===== src/rtl/quad_encoder_if.sv =====
`default_nettype none
// ============================================================================
// Module      : quad_encoder_if
// Description : Avalon-MM quadrature encoder peripheral: sync, glitch filter,
//               4x decode, position counter and windowed velocity.
// Revision    : 1.0 - initial release
// ============================================================================
module quad_encoder_if #(
    parameter int FILTER_LEN     = 4,
    parameter int WINDOW_DEFAULT = 500000
) (
    input  logic        clk,
    input  logic        reset_n,
    input  logic [1:0]  address,
    input  logic        read,
    input  logic        write,
    input  logic [31:0] writedata,
    output logic [31:0] readdata,
    input  logic        enc_a,
    input  logic        enc_b
);

    localparam logic [0:0]  c_st_init     = 1'b0;
    localparam logic [0:0]  c_st_run      = 1'b1;
    localparam logic [4:0]  c_init_last   = 5'(FILTER_LEN + 1);
    localparam logic [3:0]  c_filt_last   = 4'(FILTER_LEN - 1);
    localparam logic [31:0] c_win_default = 32'(WINDOW_DEFAULT);

    // Channel vectors are packed {A, B}: bit1 = A, bit0 = B.
    logic [1:0]  w_raw;
    logic [1:0]  r_sync1;
    logic [1:0]  r_sync2;
    logic [1:0]  w_filt;
    logic [1:0]  r_prev;
    logic [0:0]  r_state;
    logic [0:0]  w_state_nxt;
    logic [4:0]  r_init_cnt;
    logic [1:0]  w_delta;
    logic        w_fwd;
    logic        w_rev;
    logic        w_illegal;
    logic [31:0] w_step32;
    logic [16:0] w_acc_wide;
    logic [15:0] w_acc_sum;
    logic [31:0] r_position;
    logic [15:0] r_velocity;
    logic [15:0] r_acc;
    logic [31:0] r_win_len;
    logic [31:0] r_win_cnt;
    logic        r_err;
    logic        r_dir;
    logic        w_wr_pos;
    logic        w_wr_stat;
    logic        w_wr_win;

    assign w_raw = {enc_a, enc_b};

    always_ff @(posedge clk or negedge reset_n) begin
        if (!reset_n) begin
            r_sync1 <= 2'b00;
            r_sync2 <= 2'b00;
            r_prev  <= 2'b00;
        end else begin
            r_sync1 <= w_raw;
            r_sync2 <= r_sync1;
            r_prev  <= w_filt;
        end
    end

    generate
        for (genvar gi = 0; gi < 2; gi++) begin : g_filter
            logic [3:0] r_cnt;
            logic       r_bit;
            always_ff @(posedge clk or negedge reset_n) begin
                if (!reset_n) begin
                    r_cnt <= 4'd0;
                    r_bit <= 1'b0;
                end else if (r_state == c_st_init) begin
                    // Track the pins directly so a non-zero idle level is not seen as a step.
                    r_cnt <= 4'd0;
                    r_bit <= r_sync2[gi];
                end else if (r_sync2[gi] == r_bit) begin
                    r_cnt <= 4'd0;
                end else if (r_cnt == c_filt_last) begin
                    r_cnt <= 4'd0;
                    r_bit <= r_sync2[gi];
                end else begin
                    r_cnt <= r_cnt + 4'd1;
                end
            end
            assign w_filt[gi] = r_bit;
        end
    endgenerate

    always_ff @(posedge clk or negedge reset_n) begin
        if (!reset_n) begin
            r_state    <= c_st_init;
            r_init_cnt <= 5'd0;
        end else begin
            r_state <= w_state_nxt;
            if (r_state == c_st_init) begin
                r_init_cnt <= r_init_cnt + 5'd1;
            end
        end
    end

    always_comb begin
        w_state_nxt = r_state;
        if (r_state == c_st_init && r_init_cnt == c_init_last) begin
            w_state_nxt = c_st_run;
        end
    end

    function automatic logic [1:0] f_phase(input logic [1:0] ab);
        case (ab)
            2'b00:   f_phase = 2'd0;
            2'b01:   f_phase = 2'd1;
            2'b11:   f_phase = 2'd2;
            default: f_phase = 2'd3;
        endcase
    endfunction

    // Phase difference modulo 4: 1 = forward, 3 = reverse, 2 = both pins moved.
    assign w_delta = f_phase(w_filt) - f_phase(r_prev);

    always_comb begin
        w_fwd     = 1'b0;
        w_rev     = 1'b0;
        w_illegal = 1'b0;
        if (r_state == c_st_run) begin
            case (w_delta)
                2'd1:    w_fwd     = 1'b1;
                2'd3:    w_rev     = 1'b1;
                2'd2:    w_illegal = 1'b1;
                default: ;
            endcase
        end
    end

    assign w_step32   = w_fwd ? 32'd1 : (w_rev ? 32'hFFFF_FFFF : 32'd0);
    assign w_acc_wide = {r_acc[15], r_acc} + w_step32[16:0];
    assign w_acc_sum  = (w_acc_wide[16] != w_acc_wide[15]) ?
                        (w_acc_wide[16] ? 16'h8000 : 16'h7FFF) : w_acc_wide[15:0];

    assign w_wr_pos  = write && (address == 2'd0);
    assign w_wr_stat = write && (address == 2'd2);
    assign w_wr_win  = write && (address == 2'd3) && (writedata != 32'd0);

    always_ff @(posedge clk or negedge reset_n) begin
        if (!reset_n) begin
            r_position <= 32'd0;
            r_err      <= 1'b0;
            r_dir      <= 1'b0;
        end else begin
            r_position <= w_wr_pos ? writedata : r_position + w_step32;
            if (w_illegal) begin
                r_err <= 1'b1;
            end else if (w_wr_stat && writedata[0]) begin
                r_err <= 1'b0;
            end
            if (w_fwd) begin
                r_dir <= 1'b1;
            end else if (w_rev) begin
                r_dir <= 1'b0;
            end
        end
    end

    always_ff @(posedge clk or negedge reset_n) begin
        if (!reset_n) begin
            r_velocity <= 16'd0;
            r_acc      <= 16'd0;
            r_win_len  <= c_win_default;
            r_win_cnt  <= c_win_default - 32'd1;
        end else if (w_wr_win) begin
            r_win_len <= writedata;
            r_win_cnt <= writedata - 32'd1;
            r_acc     <= 16'd0;
        end else if (r_win_cnt == 32'd0) begin
            r_velocity <= w_acc_sum;
            r_acc      <= 16'd0;
            r_win_cnt  <= r_win_len - 32'd1;
        end else begin
            r_acc     <= w_acc_sum;
            r_win_cnt <= r_win_cnt - 32'd1;
        end
    end

    always_ff @(posedge clk or negedge reset_n) begin
        if (!reset_n) begin
            readdata <= 32'd0;
        end else if (read) begin
            case (address)
                2'd0:    readdata <= r_position;
                2'd1:    readdata <= {{16{r_velocity[15]}}, r_velocity};
                2'd2:    readdata <= {28'd0, w_filt[0], w_filt[1], r_dir, r_err};
                default: readdata <= r_win_len;
            endcase
        end
    end

endmodule
`default_nettype wire


===== config.mk =====
export PLATFORM = ihp-sg13g2
export DESIGN_NAME = quad_encoder_if
export DESIGN_NICKNAME = d
export VERILOG_FILES = /design/src/rtl/quad_encoder_if.sv
export SDC_FILE = /design/constraint.sdc
export NUM_CORES = 1
export LEC_CHECK = 0
export BUFFER_PORTS_ARGS = -buffer_cell sg13g2_buf_4
export CAP_MARGIN = 20
export CELL_PAD_IN_SITES_DETAIL_PLACEMENT = 0
export CELL_PAD_IN_SITES_GLOBAL_PLACEMENT = 2
export CORE_UTILIZATION = 30
export CTS_BUF_LIST = sg13g2_buf_16
export DETAILED_ROUTE_END_ITERATION = 10
export PLACE_DENSITY_LB_ADDON = 0.1
export SLEW_MARGIN = 30
export SYNTH_ARGS = -nofsm -noshare
export SYNTH_HDL_FRONTEND = slang
export SYNTH_SLANG_ARGS = --single-unit

===== constraint.sdc =====
create_clock -name clk -period 6.4 [get_ports clk]
set_input_delay 0.96 -clock clk [delete_from_list [all_inputs] [get_ports clk]]
set_output_delay 0.96 -clock clk [all_outputs]
set_load 0.02 [all_outputs]

# After elaboration in Yosys (flattened, before gate mapping)
# Cells that the tools add are included.
[word_totals]
register_bits = 184
latchBits = 0
mem_bits_rw = 0
rom_bits = 0
inputBits = 40
output_inout_bits = 32
word_cells = 98
memories = 0
[op_classes]
n_addsub = 9
mul = 0
n_div = 0
magnitude_cmp = 0
eq_ne = 20
shifts = 0
mux = 34
n_bitwise = 2
n_reduce_logical = 16
[op_table]
columns = ["operator", "count"]
rows = [
  ["32-bit two-way mux", 5],
  ["32-bit case mux with 3 select lines", 1],
  ["32-bit by 1-bit subtractor with 32-bit output (second input constant)", 3],
  ["16-bit two-way mux", 4],
  ["32-bit adder", 1],
  ["32-bit logical NOT", 1],
  ["32-bit nonzero test", 1],
  ["4-bit two-way mux", 6],
  ["17-bit adder", 1],
  ["1-bit two-way mux", 16],
  ["2-bit == test (second input constant)", 6],
  ["2-bit case mux with 3 select lines", 2],
  ["4-bit by 1-bit adder with 4-bit output (second input constant)", 2],
  ["2-bit by 1-bit == test with 1-bit output (second input constant)", 4],
  ["4-bit by 2-bit == test with 1-bit output (second input constant)", 2],
  ["1-bit logical AND", 6],
  ["2-bit logical NOT", 3],
  ["2-bit AND reduction", 3],
  ["5-bit by 1-bit adder with 5-bit output (second input constant)", 1],
  ["5-bit by 3-bit == test with 1-bit output (second input constant)", 1],
  ["2-bit by 1-bit != test with 1-bit output (second input constant)", 2],
  ["2-bit != test (second input constant)", 2],
  ["2-bit nonzero test", 2],
  ["1-bit == test", 2],
  ["3 further kinds", 4],
]

# Depth between registers and ports, before layout
# Gate-level depths: netlist of the first run.
[depth]
word_depth = 13
depth_mapped = 13
ltp_nobuf = 8

# Worst setup path after synthesis of the first run
# No wires, ideal clock.
[synth_path]
kind = "input port to flip-flop"
start = "input writedata[0]"
end = "register r_win_cnt[28]"
setup_time_ns = 0.127
arrival_ns = 2.620
required_ns = 6.273
slack_ns = 3.653
stages = 13
n_path_buf = 5
path_cell_list = "buf_4 -> or4_1 -> buf_2 -> or4_1 -> or4_1 -> and2_1 -> buf_2 -> or4_1 -> buf_2 -> a221oi_1 -> buf_2 -> nand3_1 -> xor2_1"
[synth_via]
elab_chain_cells = 3
elab_cells_between_ends = 4
cone_classes = "add/sub: 1; mux: 1; reduce/logical: 2"
[synth_rtl]
columns = ["item", "line_no", "rtl"]
rows = [
  ["from (decl)", "17", "input logic [31:0] writedata,"],
  ["parallel branches: the longest is 2 deep, another holds 32-bit by 1-bit subtractor with 32-bit output", "-", ""],
  ["32-bit two-way mux *", "175", "end else if (w_wr_win) begin"],
  ["to (signal assigned)", "174", "r_win_cnt <= c_win_default - 32'd1;"],
  ["to (signal assigned)", "177", "r_win_cnt <= writedata - 32'd1;"],
  ["to (signal assigned)", "182", "r_win_cnt <= r_win_len - 32'd1;"],
  ["to (decl)", "49", "logic [31:0] r_win_cnt;"],
]
# Every way passes the cells marked *.
# A chain may end at the register's enable or synchronous reset.

# Final worst setup path of the first run
[layout_path]
start = "input writedata[0]"
end = "register r_win_cnt[10]"
# Same word-level chain as after synthesis.

==> results.yml, run 1 <==
yosys:
  post_synth_xor_area_fraction: 0.06626
  post_synth.cell_area_avg_sq_um: 15.94
  synth-simple-area-share: 0.2157
  ys_ff_latch: 184
  yosys_warnings: 1
  synth.yosys.seq_area_share: 0.4572
  main_combinational_cell_family_by_area_after_synthesis: "simple AND/OR/NAND/NOR gates"
  post_synthesis_cells: 1237
  synth_compound_gate_area_share: 0.1391
  post_synth_num_cell_types: 36
  mappedNetlistArea_sq_mm: 0.01972
  muxShareOfSynthArea: 0.06129
  synth_nets: 1277
timing:
  final-setup-viol-count: 0
  fanout_violations: 1
  sum_neg_setup_slack_ns: 0
  tightest_slew_ns: 0.6113
  slew_headroom: 0.7562
  grt_setup_unrepaired: "no"
  fin_hold_ws_ns: 0.1915
  slew_viol_final: 0
  fmax_ghz: 0.3330
  report.final.hold_viol_count: 0
  worst_clock_skew_ns: 0.006946
  final.setup.worst_slack_ns: 3.397
  final_period_minus_worst_setup_slack_ns: 3.003
  post-route-period-util: 0.4693
finish:
  finalNonFillerCells: 1364
  layout.cells.most_common: "dfrbpq_1"
  post_route_cells_drive_above_1_share: 0.1004
  final_net_count: 1398
  mostFrequentLayoutCells: "dfrbpq_1, nand2_1, buf_1"
  syn_to_final_growth_pct: 15.69
  antenna_cells_inserted: 0
global_routing:
  first_global_vias: 9837
  grt_usage: 0.07940
  grt_antenna_before_repair: 0
  maximum_number_of_pins_on_one_net_before_global_route_repair: 17
  overflow: 0
  grt_first_pass_wirelength_mm: 75.34
detailed_routing:
  antenna_left: 0
  wl_per_instance_microns: 37.11
  total_routed_length_mm: 50.62
  vias_per_cell: 6.674
  vias: 9103
  drtPass1Iterations: 4
  detailedRoute.firstIterationViolations: 490
  post-route-drc-count: 0
clock_network:
  clk_latency_ns: 0.30
  cts_resized: 0
  clockRootBuffer: "buf_16"
  cts-buffers-inserted: 49
  clock_transition_at_the_registers_of_the_reported_paths_ns: 0.02
  h-tree-depth: 5
  cts.sink_count: 184
  cts_setup_buffers: 0
  post_cts_hold_buffer_count: 0
  cts.path.max_buffers: 3
  clock_tree_from_tritoncts: "built"
floorplanning:
  num_rows: 67
  core_ar_sq_mm: 0.06479
  die_height_microns: 291.4
  top_level_ports: 72
  initial_utilization: 0.3043
  floorplan.die_area_sq_mm: 0.08490
  die-width_microns: 291.4
  taps: 0
flow_run:
  max-cap-violations: 0
pwr:
  power.density_mw_per_mm2: 211.8
  power.static_leakage_nw: 2751
  vdd_ir_drop_max_uv: 4350
  report.power.total_mw: 4.831
placement:
  io_buffer_count: 71
  place_ws_ns: 3.118
  gp_congestion: 0.4646
  place.detailed.instances: 1307
  hpwl_mm: 40.43
worst_setup_path:
  end_kind: "register"
  path_delay_family: "simple AND/OR/NAND/NOR gates"
  timing.critical_path.from_type: "primary input"
  timing.critical_path.mode_cell: "buf_1"
  critical_path_fanout_max: 8
  r2r_setup_slack_ns: 3.64
  req_time_crit_path_ns: 6.57
  critPathKind: "primary input to register"
  max_stage_delay_ns: 0.27
  arrival_ns: 3.17
  worstPathBufferInverterCount: 5
  worstPathCellList: "buf_4, or4_1, or4_1, or4_1, nand2_1, buf_1, buf_1, buf_1, buf_1, mux2_1, nand4_1, nand2_1, nand2_1"
  slowest_stage: "or4_1"
hold_path:
  holdCritPathClass: "register to register"
run_status:
  violations: "max-fanout violations"
  outcome: "finished, violations left"
==> path summary, 6_finish.rpt <==
check,from,to,cells after the start
worst max register to register,g_filter[1].r_bit,r_velocity[1],9
worst min register to register,r_sync1[0],r_sync2[0],0
min in group asynchronous,reset_n,g_filter[1].r_cnt[1],1
worst min-delay path,r_sync1[0],r_sync2[0],0
worst max-delay path,writedata[0],r_win_cnt[10],13
max in group asynchronous,reset_n,readdata[23],6
==> area by class of cell <==
type / count / area [sq um]
Inverter: 43 / 234.1
Fill cell: 4222 / 41980
Clock inverter: 8 / 43.55
Clock buffer: 49 / 2223
Multi-Input combinational cell: 905 / 9513
Timing Repair Buffer: 175 / 1785
Sequential cell: 184 / 9014
==> synth_stat cells, drive strengths merged <==
| cell | number | share of area |
|---|---|---|
| mux4 | 4 | 0.0077 |
| a21o | 19 | 0.012 |
| nand3 | 39 | 0.018 |
| nand2b | 13 | 0.0060 |
| buf | 105 | 0.049 |
| nand3b | 7 | 0.0045 |
| nand4 | 30 | 0.017 |
| nand2 | 122 | 0.045 |
| and4 | 5 | 0.0037 |
| and2 | 32 | 0.015 |
| a22oi | 45 | 0.025 |
| nor2b | 17 | 0.0078 |
| or3 | 6 | 0.0039 |
| dfrbpq | 184 | 0.46 |
| mux2 | 58 | 0.054 |
| xor2 | 39 | 0.029 |
| nor2 | 103 | 0.038 |
| nor3 | 38 | 0.019 |
| and3 | 7 | 0.0045 |
| xnor2 | 51 | 0.038 |
| or2 | 18 | 0.0084 |
| inv | 43 | 0.012 |
| a221oi | 7 | 0.0052 |
| a21oi | 104 | 0.050 |
| or4 | 19 | 0.014 |
| o21ai | 102 | 0.047 |
| nor4 | 20 | 0.012 |
==> where the power goes <==
part,total [mW],switching (mW),internal (mW)
registers,2.11,0.201,1.91
clock network,1.57,0.452,1.11
logic,1.15,0.668,0.482
==> kinds of logic after synthesis <==
| group | after synthesis |
|---|---|
| xor+xnor | 90 |
| simple gates | 476 |
| compound gates | 277 |
| buf+inv | 148 |
| mux | 62 |
| flops | 184 |
==> sequential cells by signal, summed over array words and instances (netlist names) <==
name,count
r_state,1
r_sync2,2
r_position,32
r_dir,1
r_acc,16
r_init_cnt,5
r_win_cnt,32
g_filter.r_bit,2
readdata,32
g_filter.r_cnt,8
r_win_len,32
r_prev,2
r_err,1
r_velocity,16
r_sync1,2
==> metal layers <==
layer	GRT usage	wire length, microns	part of all wire
Metal2	0.2017	28380	0.56
Metal4	0	584	0.012
Metal5	0	0	0
Metal3	0.1236	21650	0.43
==> stage by stage <==
| stage | area [sq um] | util |
|---|---|---|
| 2_1_floorplan | 19720 | - |
| 3_3_place_gp | 20550 | 0.3171 |
| 3_5_place_dp | 20550 | 0.3171 |
| 4_1_cts | 22810 | 0.3521 |
| 5_1_grt | 22810 | 0.3521 |
| 6_report | 22810 | 0.3521 |
Note: power is estimated with default switching activity, not from simulation.
==> run 2, diff against run 1 <==
clock period = 2.9 ns   (was 6.4 ns; I/O delays follow)
==> run 2 against run 1 <==
Compared with the run above:
- the run still ends with max-fanout violations unresolved
- first-iteration DRC count rose by 9.6%
- critical path type is now register to register
- routed wire length rose by 1.7%
- cell count rose by 1.4%
- via count rose by 1.8%
- sequential share of layout area fell by 0.26 points
- hold slack got worse by 0.0014 ns
- clock-buffer cell count did not move
- register-to-register slack got worse by 3.0 ns
- clock power rose by 120%
- largest cell class unchanged
- die area did not move
==> results.yml, run 2 (same netlist as run 1, synthesis figures left out) <==
placement:
  place_ws_ns: 0.3415
  io_buffer_count: 71
  gp_congestion: 0.4629
  place.detailed.instances: 1326
  dpl_cell_area_sq_mm: 0.02070
  hpwl_mm: 40.99
worst_setup_path:
  critical_path_fanout_max: 6
  end_kind: "register"
  arrival_ns: 2.48
  timing.critical_path.from_type: "register"
  critPathKind: "register to register"
  slowest_stage: "nand3_1"
  req_time_crit_path_ns: 3.07
  worstPathCellList: "xor2_1, xnor2_1, nand3_1, buf_1, nand4_1, nor3_2, nand3_1, buf_1, a21oi_2, a21oi_1"
  max_stage_delay_ns: 0.34
timing:
  fin_hold_ws_ns: 0.1901
  final_period_minus_worst_setup_slack_ns: 2.307
  post-route-period-util: 0.7955
  slew_headroom: 0.8365
  worst_clock_skew_ns: 0.005720
  fanout_violations: 1
  sum_neg_setup_slack_ns: 0
  tightest_slew_ns: 0.4100
  final-setup-viol-count: 0
  fmax_ghz: 0.4335
  report.final.hold_viol_count: 0
  final.setup.worst_slack_ns: 0.5930
  slew_viol_final: 0
  grt_setup_unrepaired: "no"
global_routing:
  grt_antenna_before_repair: 0
  grt_usage: 0.08041
  first_global_vias: 9853
  grt_first_pass_wirelength_mm: 76.11
  overflow: 0
  maximum_number_of_pins_on_one_net_before_global_route_repair: 17
clock_network:
  cts_setup_buffers: 0
  cts.path.max_buffers: 3
  post_cts_hold_buffer_count: 0
  clock_tree_from_tritoncts: "built"
  cts.sink_count: 184
  cts-buffers-inserted: 49
  clock_transition_at_the_registers_of_the_reported_paths_ns: 0.02
  clockRootBuffer: "buf_16"
  h-tree-depth: 5
  cts_resized: 0
  clk_latency_ns: 0.30
floorplanning:
  die_height_microns: 291.4
  initial_utilization: 0.3043
  floorplan.die_area_sq_mm: 0.08490
  top_level_ports: 72
  taps: 0
  die-width_microns: 291.4
  num_rows: 67
  core_ar_sq_mm: 0.06479
pwr:
  power.density_mw_per_mm2: 467.3
  vdd_ir_drop_max_uv: 5035
  power.static_leakage_nw: 2738
detailed_routing:
  vias_per_cell: 6.698
  vias: 9263
  detailedRoute.firstIterationViolations: 537
  wl_per_instance_microns: 37.24
  wl_metal2_mm: 28.89
  detail_route_metal3_wl_mm: 21.67
  total_routed_length_mm: 51.51
  antenna_left: 0
  post-route-drc-count: 0
  routed-wl-metal4_microns: 946
  drtPass1Iterations: 4
finish:
  finalNonFillerCells: 1383
  antenna_cells_inserted: 0
  stdcell_area_sq_mm: 0.02296
  post_route_cells_drive_above_1_share: 0.1034
  layout.cells.most_common: "dfrbpq_1"
  mostFrequentLayoutCells: "dfrbpq_1, nand2_1, buf_1"
  final_net_count: 1417
  syn_to_final_growth_pct: 16.44
run_status:
  violations: "max-fanout violations"
  outcome: "finished, violations left"
hold_path:
  holdCritPathClass: "register to register"
flow_run:
  max-cap-violations: 0
[run 2: cell count changes in the layout (fill, tap and decap cells not counted), sizes merged]
cell  delta
buf     +19
[run 2: area by class of cell]
type	instances	area [sq um]
clock buffer	49	2223
clock inverter	8	43.55
fill	4246	41830
inverter	43	234.1
multi-input combinational	905	9513
sequential	184	9014
timing repair buffer	194	1934
[run 2: worst max-delay path, delay by kind of cell (launching register included)]
kind                      cells  cell delay (ns)
AOI/OAI and AO/OA             2             0.18
xor gates and xnor gates      2             0.41
buffers and inverters         2             0.36
DFF                           1             0.26
and+or+nand+nor               4             0.98
[run 2: path summary, 6_finish.rpt]
kind                                  to         startpoint  slack, ns  cells past startpoint
max reg2reg                r_velocity[9]  g_filter[1].r_bit       0.59                     10
min reg2reg                   r_sync2[0]         r_sync1[0]       0.19                      0
min                           r_sync2[0]         r_sync1[0]       0.19                      0
min in group asynchronous  r_velocity[0]            reset_n       0.37                      1
max in group asynchronous   readdata[30]            reset_n       1.77                      4
max                        r_velocity[9]  g_filter[1].r_bit       0.59                     10
[run 2: per-layer routing]
metal | vias to the layer above | global-route usage | part of all wire
Metal4 | 0 | 0.001917 | 0.018
Metal5 | - | 0 | 0
Metal2 | 4412 | 0.2083 | 0.56
Metal3 | 117 | 0.1205 | 0.42
Metal1 | 4734 | - | -
[run 2: per-stage QoR]
step	total power, mW	utilization
4_1_cts	10.81	0.3544
5_1_grt	11.25	0.3544
3_3_place_gp	7.322	0.3194
2_1_floorplan	6.454	-
6_report	10.73	0.3544
3_5_place_dp	7.304	0.3194
[run 2: power breakdown]
group / total (mW) / switching (mW) / internal [mW]
Sequential: 4.67 / 0.447 / 4.22
Clock: 3.47 / 1.01 / 2.46
Combinational: 2.60 / 1.51 / 1.09
Total: 10.7 / 2.96 / 7.76
==> run 3, diff against run 2 <==
clock period = 2.1 ns   (was 2.9 ns; I/O delays follow)
==> run 3 against run 2 <==
Compared with the run above:
- critical path depth increased by 1
- register-to-register slack got worse by 0.42 ns
- hold slack got worse by 0.075 ns
- utilization increased by 1.3 points
- routed wire length decreased by 0.44%
- global-route usage about the same
- largest power group unchanged
- sequential share of layout area decreased by 1.4 points
- die area unchanged
- the flow still finishes with violations (max-fanout violations)
- clock-buffer cell count unchanged
- via count increased by 3.0%
==> results.yml, run 3 (same netlist as run 1, synthesis figures left out) <==
run_status:
  outcome: "finished, violations left"
  violations: "max-fanout violations"
floorplanning:
  top_level_ports: 72
  taps: 0
  num_rows: 67
  die-width_microns: 291.4
  die_height_microns: 291.4
  initial_utilization: 0.3043
  core_ar_sq_mm: 0.06479
  floorplan.die_area_sq_mm: 0.08490
hold_path:
  hold_path.startpoint: "enc_b"
  holdCritPathClass: "primary input to register"
  whs_path_depth: 1
  worst_hold_path.endpoint: "r_sync1[0]"
worst_setup_path:
  path_delay_family: "simple AND/OR/NAND/NOR gates"
  req_time_crit_path_ns: 2.27
  arrival_ns: 2.10
  r2r.worst_path.cells: 11
  end_kind: "register"
  timing.critical_path.from_type: "register"
  worstReg2RegEnd: "r_velocity[7]"
  max_stage_delay_ns: 0.20
  origin_of_the_worst_setup_path: "r_prev[1]"
  critPathKind: "register to register"
  slowest_stage: "xor2_1"
  worstPathBufferInverterCount: 3
  critical_path_fanout_max: 8
  worstPathCellList: "xor2_1, xnor2_1, nand3_1, buf_1, nand4_1, nor3_2, nand3_1, buf_4, buf_1, a21oi_2, a21oi_1"
  worstReg2RegStart: "r_prev[1]"
  r2r_setup_slack_ns: 0.17
finish:
  stdcell_area_sq_mm: 0.02381
  layout.cells.most_common: "dfrbpq_1"
  post_route_cells_drive_above_1_share: 0.1186
  post-route-util: 0.3674
  syn_to_final_growth_pct: 20.73
  final_net_count: 1509
  antenna_cells_inserted: 0
  mostFrequentLayoutCells: "dfrbpq_1, buf_1, nand2_1"
timing:
  final-setup-viol-count: 0
  fin_hold_ws_ns: 0.1154
  final.setup.worst_slack_ns: 0.1704
  tightest_slew_ns: 0.3213
  fanout_violations: 1
  final_period_minus_worst_setup_slack_ns: 1.930
  post-route-period-util: 0.9189
  slew_headroom: 0.8718
  grt_setup_unrepaired: "no"
  fmax_ghz: 0.5182
  slew_viol_final: 0
  sum_neg_setup_slack_ns: 0
  worst_clock_skew_ns: 0.004281
  report.final.hold_viol_count: 0
clock_network:
  post_cts_hold_buffer_count: 0
  cts-buffers-inserted: 49
  cts.path.max_buffers: 3
  clockRootBuffer: "buf_16"
  h-tree-depth: 5
  clock_tree_from_tritoncts: "built"
  clk_latency_ns: 0.29
  clock_transition_at_the_registers_of_the_reported_paths_ns: 0.02
  cts.sink_count: 184
detailed_routing:
  post-route-drc-count: 0
  drtPass1Iterations: 4
  detail_route_metal3_wl_mm: 21.51
  antenna_left: 0
  vias: 9543
  dr.max_layer_used: "Metal4"
  total_routed_length_mm: 51.28
  wl_per_instance_microns: 34.77
  wl_metal2_mm: 28.97
  detailedRoute.firstIterationViolations: 522
  routed-wl-metal4_microns: 805
  vias_per_cell: 6.470
global_routing:
  first_global_vias: 10210
  maximum_number_of_pins_on_one_net_before_global_route_repair: 17
  grt_first_pass_wirelength_mm: 76.49
  overflow: 0
  grt_usage: 0.08003
  grt_antenna_before_repair: 0
pwr:
  vdd_ir_drop_max_uv: 13330
  power.density_mw_per_mm2: 625.9
  power.static_leakage_nw: 2702
placement:
  io_buffer_count: 71
  gp_congestion: 0.4635
  dpl_cell_area_sq_mm: 0.02150
  hpwl_mm: 41.54
  place_ws_ns: -0.07501
flow_run:
  max-cap-violations: 0
## run 3: cell count changes in the layout (fill, tap and decap cells not counted)
cell	previous run	this run
buf_4	71	77
buf_2	6	26
buf_8	0	6
buf_1	117	177
## run 3: worst register-to-register path, delay by kind of cell, from the launching register on
| family | cells | stage delay, ns |
|---|---|---|
| simple gates | 4 | 0.63 |
| flops | 1 | 0.19 |
| compound gates | 2 | 0.18 |
| xor+xnor | 2 | 0.34 |
| buf+inv | 3 | 0.45 |
## run 3: final cells by class
| cell class | count | area (sq um) |
|---|---|---|
| inverters | 43 | 234.1 |
| repair buffers | 286 | 2780 |
| clock inverters | 8 | 43.55 |
| flip-flops and latches | 184 | 9014 |
| fillers | 4171 | 40990 |
| multi-input cells | 905 | 9513 |
| clock buffers | 49 | 2223 |
## run 3: report_power, final
part | internal (mW) | total, mW | switching, mW
sequential | 5.83 | 6.41 | 0.585
clock | 3.39 | 4.77 | 1.37
combinational | 1.62 | 3.72 | 2.10
total | 10.8 | 14.9 | 4.06
## run 3: through the flow
stage          total power, mW  std cells
2_1_floorplan            8.912       1237
3_3_place_gp             10.21       1412
3_5_place_dp             10.19       1413
4_1_cts                  14.99       1470
5_1_grt                  15.64       1475
6_report                 14.90       1475
## run 3: what timing repair did
| action | CTS | global route |
|---|---|---|
| setup buffers | 0 | 5 |
| gates resized for setup | 0 | 0 |
| endpoints found under the setup margin | 0 | 21 |
## run 3: routing by layer
layer   vias to the layer above  track usage
Metal1                     4923            -
Metal2                     4483       0.2067
Metal3                      137       0.1214
Metal4                        0    0.0005044
Metal5                        -            0
## run 3: how the worst max path moves through the flow
stage,end,depth (start not counted)
after floorplan,r_win_cnt[28],13
after global placement,r_win_cnt[31],11
after detailed placement,r_win_cnt[16],13
after CTS,r_velocity[2],9
final,r_velocity[7],11
after global routing,r_velocity[7],11
